[src/rtl/data_offload_sync_pkg.sv]
// Shared types for the data offload sync gate: sync source selection and
// gate FSM state encodings (visible on the fsm_state debug port).
package data_offload_sync_pkg;

    typedef enum logic [1:0] {
        SYNC_AUTO = 2'd0,
        SYNC_HW   = 2'd1,
        SYNC_SW   = 2'd2
    } sync_mode_t;

    typedef enum logic [3:0] {
        IDLE      = 4'd0,
        WAIT_SYNC = 4'd1,
        STREAM    = 4'd2,
        DONE      = 4'd3
    } gate_state_t;

    // The reserved encoding 3 falls back to auto sync.
    function automatic sync_mode_t decode_sync_config(input logic [1:0] cfg);
        case (cfg)
            2'd1:    return SYNC_HW;
            2'd2:    return SYNC_SW;
            default: return SYNC_AUTO;
        endcase
    endfunction

endpackage

[src/rtl/data_offload_sync_gate_sync_edge_detect.sv]
// Rising-edge detector for the external sync level; one-cycle pulse when the
// input is high now and was low in the previous cycle.
module sync_edge_detect (
    input  logic clk_i,
    input  logic reset_i,
    input  logic sync_i,
    output logic rise_o
);

    logic sync_q;

    always_ff @(posedge clk_i) begin
        if (reset_i) begin
            sync_q <= 1'b0;
        end else begin
            sync_q <= sync_i;
        end
    end

    assign rise_o = sync_i & ~sync_q;

endmodule

[src/rtl/data_offload_sync_gate.sv]
// Gates the offload AXI-Stream until a sync event, then forwards one transfer
// length of beats with a generated TLAST (oneshot or cyclic).
module data_offload_sync_gate
    import data_offload_sync_pkg::*;
#(
    parameter int unsigned DATA_WIDTH   = 128,
    parameter int unsigned LENGTH_WIDTH = 32
) (
    input  logic                    clk,
    input  logic                    reset,
    input  logic                    enable,
    input  logic [1:0]              sync_config,
    input  logic                    sync_sw_trigger,
    input  logic                    sync_ext,
    input  logic                    oneshot_en,
    input  logic                    bypass,
    input  logic [LENGTH_WIDTH-1:0] transfer_length,
    input  logic                    s_axis_valid,
    output logic                    s_axis_ready,
    input  logic [DATA_WIDTH-1:0]   s_axis_data,
    input  logic                    s_axis_last,
    output logic                    m_axis_valid,
    input  logic                    m_axis_ready,
    output logic [DATA_WIDTH-1:0]   m_axis_data,
    output logic                    m_axis_last,
    input  logic                    underflow_clr,
    output logic                    underflow,
    output logic [3:0]              fsm_state
);

    localparam int unsigned BEAT_SHIFT = $clog2(DATA_WIDTH / 8);
    localparam logic [LENGTH_WIDTH-1:0] REM_MASK = LENGTH_WIDTH'((1 << BEAT_SHIFT) - 1);
    localparam logic [LENGTH_WIDTH-1:0] ONE      = LENGTH_WIDTH'(1);

    gate_state_t             state_q, state_d;
    sync_mode_t              mode_q, mode_d;
    logic                    oneshot_q, oneshot_d;
    logic                    len_zero_q, len_zero_d;
    logic [LENGTH_WIDTH-1:0] last_idx_q, last_idx_d;
    logic [LENGTH_WIDTH-1:0] cnt_q, cnt_d;
    logic                    underflow_q, underflow_d;

    logic                    sync_rise;
    logic                    rem_nz;
    logic [LENGTH_WIDTH-1:0] beats_calc;
    logic                    last_beat;
    logic                    fire;
    logic                    uf_set;

    sync_edge_detect u_sync_edge (
        .clk_i   (clk),
        .reset_i (reset),
        .sync_i  (sync_ext),
        .rise_o  (sync_rise)
    );

    // Byte length to beats, rounding a partial final beat up.
    assign rem_nz     = |(transfer_length & REM_MASK);
    assign beats_calc = (transfer_length >> BEAT_SHIFT) + LENGTH_WIDTH'(rem_nz);

    assign last_beat = len_zero_q ? s_axis_last : (cnt_q == last_idx_q);
    assign fire      = (state_q == STREAM) && !bypass && s_axis_valid && m_axis_ready;
    assign uf_set    = (state_q == STREAM) && !bypass && m_axis_ready && !s_axis_valid;

    assign m_axis_data = s_axis_data;
    assign fsm_state   = state_q;
    assign underflow   = underflow_q;

    always_comb begin
        m_axis_valid = 1'b0;
        s_axis_ready = 1'b0;
        m_axis_last  = 1'b0;
        if (bypass) begin
            m_axis_valid = s_axis_valid;
            s_axis_ready = m_axis_ready;
            m_axis_last  = s_axis_last;
        end else if (state_q == STREAM) begin
            m_axis_valid = s_axis_valid;
            s_axis_ready = m_axis_ready;
            m_axis_last  = last_beat;
        end
    end

    always_comb begin
        state_d     = state_q;
        mode_d      = mode_q;
        oneshot_d   = oneshot_q;
        len_zero_d  = len_zero_q;
        last_idx_d  = last_idx_q;
        cnt_d       = cnt_q;
        underflow_d = underflow_clr ? 1'b0 : (underflow_q | uf_set);

        case (state_q)
            IDLE: begin
                if (enable) begin
                    state_d    = WAIT_SYNC;
                    mode_d     = decode_sync_config(sync_config);
                    oneshot_d  = oneshot_en;
                    len_zero_d = (transfer_length == '0);
                    last_idx_d = beats_calc - ONE;
                end
            end
            WAIT_SYNC: begin
                case (mode_q)
                    SYNC_HW: if (sync_rise)       state_d = STREAM;
                    SYNC_SW: if (sync_sw_trigger) state_d = STREAM;
                    default:                      state_d = STREAM;
                endcase
                cnt_d = '0;
            end
            STREAM: begin
                if (fire) begin
                    if (last_beat) begin
                        cnt_d = '0;
                        if (oneshot_q) state_d = DONE;
                    end else begin
                        cnt_d = cnt_q + ONE;
                    end
                end
            end
            DONE: begin
                cnt_d = '0;
            end
            default: state_d = IDLE;
        endcase

        // Disarm and bypass override everything, abandoning any partial transfer.
        if (bypass || !enable) begin
            state_d = IDLE;
            cnt_d   = '0;
        end
    end

    always_ff @(posedge clk) begin
        if (reset) begin
            state_q     <= IDLE;
            mode_q      <= SYNC_AUTO;
            oneshot_q   <= 1'b0;
            len_zero_q  <= 1'b0;
            last_idx_q  <= '0;
            cnt_q       <= '0;
            underflow_q <= 1'b0;
        end else begin
            state_q     <= state_d;
            mode_q      <= mode_d;
            oneshot_q   <= oneshot_d;
            len_zero_q  <= len_zero_d;
            last_idx_q  <= last_idx_d;
            cnt_q       <= cnt_d;
            underflow_q <= underflow_d;
        end
    end

endmodule

[config.mk]
export PLATFORM = ihp-sg13g2
export DESIGN_NAME = data_offload_sync_gate
export DESIGN_NICKNAME = d
export VERILOG_FILES = /design/src/rtl/data_offload_sync_pkg.sv /design/src/rtl/data_offload_sync_gate_sync_edge_detect.sv /design/src/rtl/data_offload_sync_gate.sv
export SDC_FILE = /design/constraint.sdc
export NUM_CORES = 1
export LEC_CHECK = 0
export BUFFER_PORTS_ARGS = -buffer_cell sg13g2_buf_2
export CORE_MARGIN = 22
export CORE_UTILIZATION = 46
export DETAILED_ROUTE_END_ITERATION = 8
export GPL_ROUTABILITY_DRIVEN = 0
export GPL_TIMING_DRIVEN = 0
export PLACE_DENSITY = 0.82
export SYNTH_ARGS = -nofsm -noshare
export SYNTH_HDL_FRONTEND = slang
export SYNTH_SLANG_ARGS = --single-unit
[constraint.sdc]
create_clock -name clk -period 1.8 [get_ports clk]
set_input_delay 0.36 -clock clk [delete_from_list [all_inputs] [get_ports clk]]
set_output_delay 0.36 -clock clk [all_outputs]
set_load 0.05 [all_outputs]
==> results of run 1 <==
synth_stat cells, drive strengths merged:
master | number | area, um^2
a21o | 1 | 12.7
xnor2 | 34 | 494
nand2 | 22 | 163
nand4 | 17 | 185
buf | 156 | 1300
nor3 | 15 | 143
nand3b | 3 | 38.1
tielo | 1 | 7.26
tiehi | 1 | 7.26
inv | 5 | 27.2
o21ai | 32 | 290
nand3 | 15 | 136
and2 | 11 | 99.8
or2 | 3 | 27.2
nand2b | 6 | 54.4
and3 | 8 | 102
xor2 | 45 | 653
nor4 | 12 | 196
a21oi | 38 | 345
nor2b | 16 | 145
nor2 | 44 | 428
dfrbpq | 68 | 3330
or4 | 3 | 43.5
a22oi | 3 | 32.5
and4 | 2 | 30.8
how the worst min path moves through the flow:
stage | start | endpoint | slack, ps | depth (start not counted)
2_1_floorplan | oneshot_q | oneshot_q | 280 | 2
3_3_place_gp | underflow | underflow | 280 | 2
3_5_place_dp | underflow | underflow | 290 | 2
4_1_cts | underflow_clr | underflow | 130 | 2
5_1_grt | underflow_clr | underflow | 110 | 2
6_report | underflow_clr | underflow | 140 | 2
flip-flops by register name, indices dropped and copies added (netlist names):
signal / count
cnt_q: 32
fsm_state: 2
last_idx_q: 29
mode_q: 2
oneshot_q: 1
u_sync_edge.sync_q: 1
underflow: 1
metal layers:
| layer | vias to the layer above | routed length (um) | track usage (%) |
|---|---|---|---|
| Metal5 | - | 0 | 0 |
| Metal1 | 2297 | - | - |
| Metal3 | 68 | 9240 | 13.8 |
| Metal2 | 1880 | 12600 | 23.6 |
| Metal4 | 0 | 329 | 0 |
layout make-up:
type                       count  area (um^2)
buffer                       156         1310
clock buffer                  17          392
clock inverter                12         65.3
fill                         939         6680
inverter                       5         27.2
multi-input combinational    330         3630
sequential                    68         3340
tie                           70          508
timing repair buffer         197         1760
metrics by stage:
step                instance area, um^2  instances  hold WS [ps]
finish                            11000        855           140
global route                      11000        855           109
floorplan                          8790        629           275
detailed placement                10500        820           290
CTS                               11000        852           130
global placement                  10400        805           279
power by group through the flow:
stage | logic [mW] | registers [mW] | clock network [mW]
after global routing | 0.715 | 2.13 | 1.20
after floorplan | 0.465 | 2.14 | 0
after detailed placement | 0.670 | 2.14 | 0
final | 0.674 | 2.12 | 1.12
after CTS | 0.673 | 2.12 | 1.13
after global placement | 0.656 | 2.14 | 0
what timing repair did:
| action | 4_1_cts | 5_1_grt |
|---|---|---|
| endpoints found under the setup margin | 25 | 25 |
| resized for setup | 6 | 6 |
| setup buffers | 3 | 3 |
| pin swaps | 9 | 7 |
cells by family (layout without fill, tap and decap cells):
kind of cell | after synthesis | after routing | synth area share, %
buffers and inverters | 161 | 387 | 16.1
AND/OR/NAND/NOR | 177 | 177 | 21.6
AO/OA/AOI/OAI | 74 | 74 | 8.20
other | 2 | 70 | 0.175
XOR/XNOR | 79 | 79 | 13.8
flip-flops | 68 | 68 | 40.1
critical path, delay by kind of cell, from the launching register on:
family / cells / cell delay, ps
xor+xnor: 1 / 130
flops: 1 / 220
buf+inv: 2 / 260
simple gates: 3 / 470
compound gates: 1 / 90
==> results.md, run 1 <==
* Power Density at 355 nW/um^2
* CORE AREA at 17700 um^2
* Avg Cell Area, Syn at 14.8 um^2
* Clock period minus worst slack at 1860 ps
* Final ANT Viol Nets at 0
* Final WS setup at -61.0 ps
* WL final at 22100 um
* Seq/Total Area, Yosys at 40.1%
* Most common cell after layout, fill and taps aside: buf_2
* Iteration-0 DRC Markers at 195
* Failing checks: max-fanout violations, negative setup slack
* F_max at 0.537 GHz
* R2r startpoint: cnt_q[18]
* Worst path required time at 1440 ps
* Final Max Tran Viols at 0
* Clock Power Share at 28.5%
* Pin count of the biggest net entering global routing at 17
* Worst R2R End: cnt_q[16]
* N_taps at 0
* Post-Syn Instances at 561
* Slowest cell on crit path: dfrbpq_2
* Final Hold Fails at 0
* Die Wd at 178 um
* CTS clk-pin slew, worst paths at 30 ps
* Reg2Reg Depth at 11
* Switch share at 22.8%
* CTS sink count at 68
* Setup crit end: m_axis_last
* Wire per inst at 25.9 um
* Critical Path Max Stage Delay at 220 ps
* Max clock buf depth at 2
* Max Cap Viol at 0
* # IOs at 309
* Power share of the combinational group at 17.2%
* GRT overflow at 0
* Most used cell, CP: nand4_1
* Fin util at 62.3%
* # nets final at 1018
* DIE AREA at 31800 um^2
* First-pass GRT wire length at 31400 um
* Worst-path maximum fanout at 5
* Gr usage total at 9.05%
* Ys Warns at 1
* Number of global-route vias before repair at 4224
* Post-synth cell types at 34
* Critical Path AT at 1500 ps
* Clock Skew at 4.20 ps
* Status: finished, violations left
* Setup Viol. Count Final at 1
* Via count at 4245
* Placement Setup Slack at -139 ps
* Share of layout cells above drive strength 1 at 29.9%
* Initial antenna violation count at 0
* Critical path type: register to output port
* Worst setup SP type: register
* Critical Path End Type: output port
* Slew @ Worst Pin at 371 ps
* CP cell instances: xnor2_1, nand4_1, nor4_2, nand4_1, buf_2, o21ai_1, buf_4
* Num CTS Buffers at 17
* CTS tree: built
* P_leak at 482 nW
* Setup crit start: cnt_q[18]
* Seq cells post-synth at 68
* Net switching power at 0.894 mW
* Power after layout at 3.91 mW
* Row count at 35
* Die height at 178 um
* VDD IR-drop max at 3.67 mV
* Worst-Skew Late Latency at 330 ps
* RSZ-0062 raised after global routing: yes
* Clk root buf: buf_4
* Dpl hpwl at 19400 um
* Synth-to-layout area growth at 33.1%
* Final Cycle Share at 103%
* Initial Util at 46.8%
* Max-fanout violation count at 1
* Reg power frac at 54.3%
* Worst Hold Class: input pin to register
* CTS H-tree lvls at 4
* First drt pass iteration count at 4
* Residual DRC at 0
* Register-to-register setup slack at 120 ps
* Hold buffers post-CTS at 0
* IO buf count at 176
* Most frequent cells in the layout: buf_2, buf_1, tiehi
* Post-Syn Area at 8300 um^2
* Setup tns final at -61.0 ps
* Relative slew slack at 85.2%
* ANT cells at 0
* Pint at 3.02 mW
* Via/cell ratio at 4.96
Note: power is estimated with default switching activity, not from simulation.
==> run 2: changes to the inputs <==
- BUFFER_PORTS_ARGS: -buffer_cell sg13g2_buf_2 -> unset
- CORE_UTILIZATION: 46 -> 60
- DONT_BUFFER_PORTS: unset -> 1
- PLACE_DENSITY: 0.82 -> 0.78
==> run 2 against run 1 <==
- the flow still finishes with violations (max-fanout violations, negative setup slack)
- core utilization rose by 8.7 points
- final cell count fell by 21%
- setup slack got worse by 280 ps
- design area fell by 15%
- via count fell by 12%
- clock power barely moved
- largest power group unchanged
==> results.md, run 2 (synthesis results as in run 1) <==
* ANT cells at 0 (unchanged)
* Gr usage total at 10.6% (was 9.05%)
* Initial antenna violation count at 0 (unchanged)
* P_leak at 291 nW (was 482 nW)
* Min-Delay Path Depth at 1 (was 2)
* Critical Path End Type: output port (unchanged)
* Setup tns final at -337 ps (was -61.0 ps)
* RSZ-0062 raised after global routing: yes (unchanged)
* CTS clk-pin slew, worst paths at 30 ps (about the same)
* Max-fanout violation count at 1 (unchanged)
* First drt pass iteration count at 4 (unchanged)
* IO buf count at 0 (was 176)
* # nets final at 842 (was 1018)
* DIE AREA at 26100 um^2 (was 31800 um^2)
* Most common cell after layout, fill and taps aside: buf_1 (was buf_2)
* Fin util at 71.1% (was 62.3%)
* GRT overflow at 0 (unchanged)
* Via count at 3739 (was 4245)
* CTS tree: built (unchanged)
* Num CTS Buffers at 17 (unchanged)
* Row count at 30 (was 35)
* Final Cycle Share at 119% (was 103%)
* Wire per inst at 30.9 um (was 25.9 um)
* Setup Viol. Count Final at 1 (unchanged)
* Final Max Tran Viols at 0 (unchanged)
* Relative slew slack at 78.4% (was 85.2%)
* Die Wd at 162 um (was 178 um)
* Power Density at 401 nW/um^2 (was 355 nW/um^2)
* N_taps at 0 (unchanged)
* Reg2Reg Depth at 10 (was 11)
* Slew @ Worst Pin at 541 ps (was 371 ps)
* Pin count of the biggest net entering global routing at 17 (unchanged)
* Status: finished, violations left (unchanged)
* Initial Util at 62.5% (was 46.8%)
* First-pass GRT wire length at 30400 um (was 31400 um)
* VDD IR-drop max at 7.69 mV (was 3.67 mV)
* Most frequent cells in the layout: buf_1, tiehi, dfrbpq_1 (was buf_2, buf_1, tiehi)
* Clock period minus worst slack at 2140 ps (was 1860 ps)
* Max Cap Viol at 0 (unchanged)
* Worst R2R End: cnt_q[2] (was cnt_q[16])
* Number of global-route vias before repair at 3951 (was 4224)
* Clk root buf: buf_4 (unchanged)
* F_max at 0.468 GHz (was 0.537 GHz)
* Dpl hpwl at 18300 um (was 19400 um)
* Worst-path maximum fanout at 2 (was 5)
* Worst path required time at 1440 ps (about the same)
* R2r startpoint: cnt_q[30] (was cnt_q[18])
* Final ANT Viol Nets at 0 (unchanged)
* Via/cell ratio at 5.51 (was 4.96)
* WL final at 21000 um (was 22100 um)
* # IOs at 309 (unchanged)
* Max clock buf depth at 2 (unchanged)
* Worst setup SP type: register (unchanged)
* Setup crit end: m_axis_last (unchanged)
* Die height at 162 um (was 178 um)
* Final WS setup at -337 ps (was -61.0 ps)
* Clock Skew at 3.20 ps (was 4.20 ps)
* CTS sink count at 68 (unchanged)
* Final Hold Fails at 0 (unchanged)
* Worst-Skew Late Latency at 330 ps (about the same)
* Metal3 WL at 9720 um (was 9240 um)
* Register-to-register setup slack at 40 ps (was 120 ps)
* Critical Path AT at 1780 ps (was 1500 ps)
* DR WL Metal4 at 307 um (was 329 um)
* Setup crit start: cnt_q[30] (was cnt_q[18])
* CORE AREA at 13300 um^2 (was 17700 um^2)
* Hold_ws at 82.1 ps (was 140 ps)
* WL Metal2 at 10900 um (was 12600 um)
* CTS H-tree lvls at 4 (unchanged)
* Worst Hold Class: input pin to register (unchanged)
* Top flop regs: cnt_q x32, last_idx_q x29 (unchanged)
* Share of layout cells above drive strength 1 at 11.6% (was 29.9%)
* Failing checks: max-fanout violations, negative setup slack (unchanged)
* Final non-filler cell area at 9440 um^2 (was 11000 um^2)
* Synth-to-layout area growth at 13.7% (was 33.1%)
* Iteration-0 DRC Markers at 145 (was 195)
* Largest Register: cnt_q (unchanged)
* Critical path type: register to output port (unchanged)
* Placed inst area at 8900 um^2 (was 10500 um^2)
* Largest register FFs at 32 (unchanged)
* Residual DRC at 0 (unchanged)
## run 2: metal layers
layer | vias to the layer above | track usage, % | part of all wire (%)
Metal3 | 70 | 17.2 | 46
Metal1 | 1941 | - | -
Metal5 | - | 0 | 0
Metal2 | 1728 | 26.1 | 52
Metal4 | 0 | 0 | 1.5
## run 2: power by group
part	switching (mW)	total, mW	internal [mW]
clock network	0.433	1.12	0.689
registers	0.0276	2.13	2.10
logic	0.403	0.535	0.132
total	0.864	3.79	2.92
## run 2: timing repair
action / in CTS / in global routing
setup buffers: 3 / 3
pin swaps: 5 / 5
resized for setup: 7 / 4
endpoints found under the setup margin: 25 / 25
hold buffers: 0 / 0
## run 2: worst max-delay path, cell delays in order (launching register included)
cell and delay, ps:
dfrbpq_2 180, or4_1 210, or4_1 180, nor4_2 140, nand4_1 230, o21ai_1 510
## run 2: area by class of cell
class,instances,area [um^2]
Fill cell,641,3840
Multi-Input combinational cell,330,3630
Sequential cell,68,3340
Buffer,156,1310
Tie cell,70,508
Clock buffer,17,392
Timing Repair Buffer,21,158
Clock inverter,12,65.3
Inverter,5,27.2
## run 2: worst min-delay path by stage
stage                   from   endpoint  slack (ps)
2_1_floorplan      oneshot_q  oneshot_q         280
3_3_place_gp       mode_q[0]  mode_q[0]         300
3_5_place_dp       mode_q[0]  mode_q[0]         300
4_1_cts        underflow_clr  underflow          70
5_1_grt        underflow_clr  underflow          60
6_report       underflow_clr  underflow          80
## run 2: stage by stage
stage | total power, mW | setup WS, ps | cells
floorplan | 2.60 | 90.8 | 629
global placement | 2.66 | -144 | 629
detailed placement | 2.68 | -146 | 644
CTS | 3.80 | -353 | 676
global route | 3.90 | -411 | 679
finish | 3.79 | -337 | 679
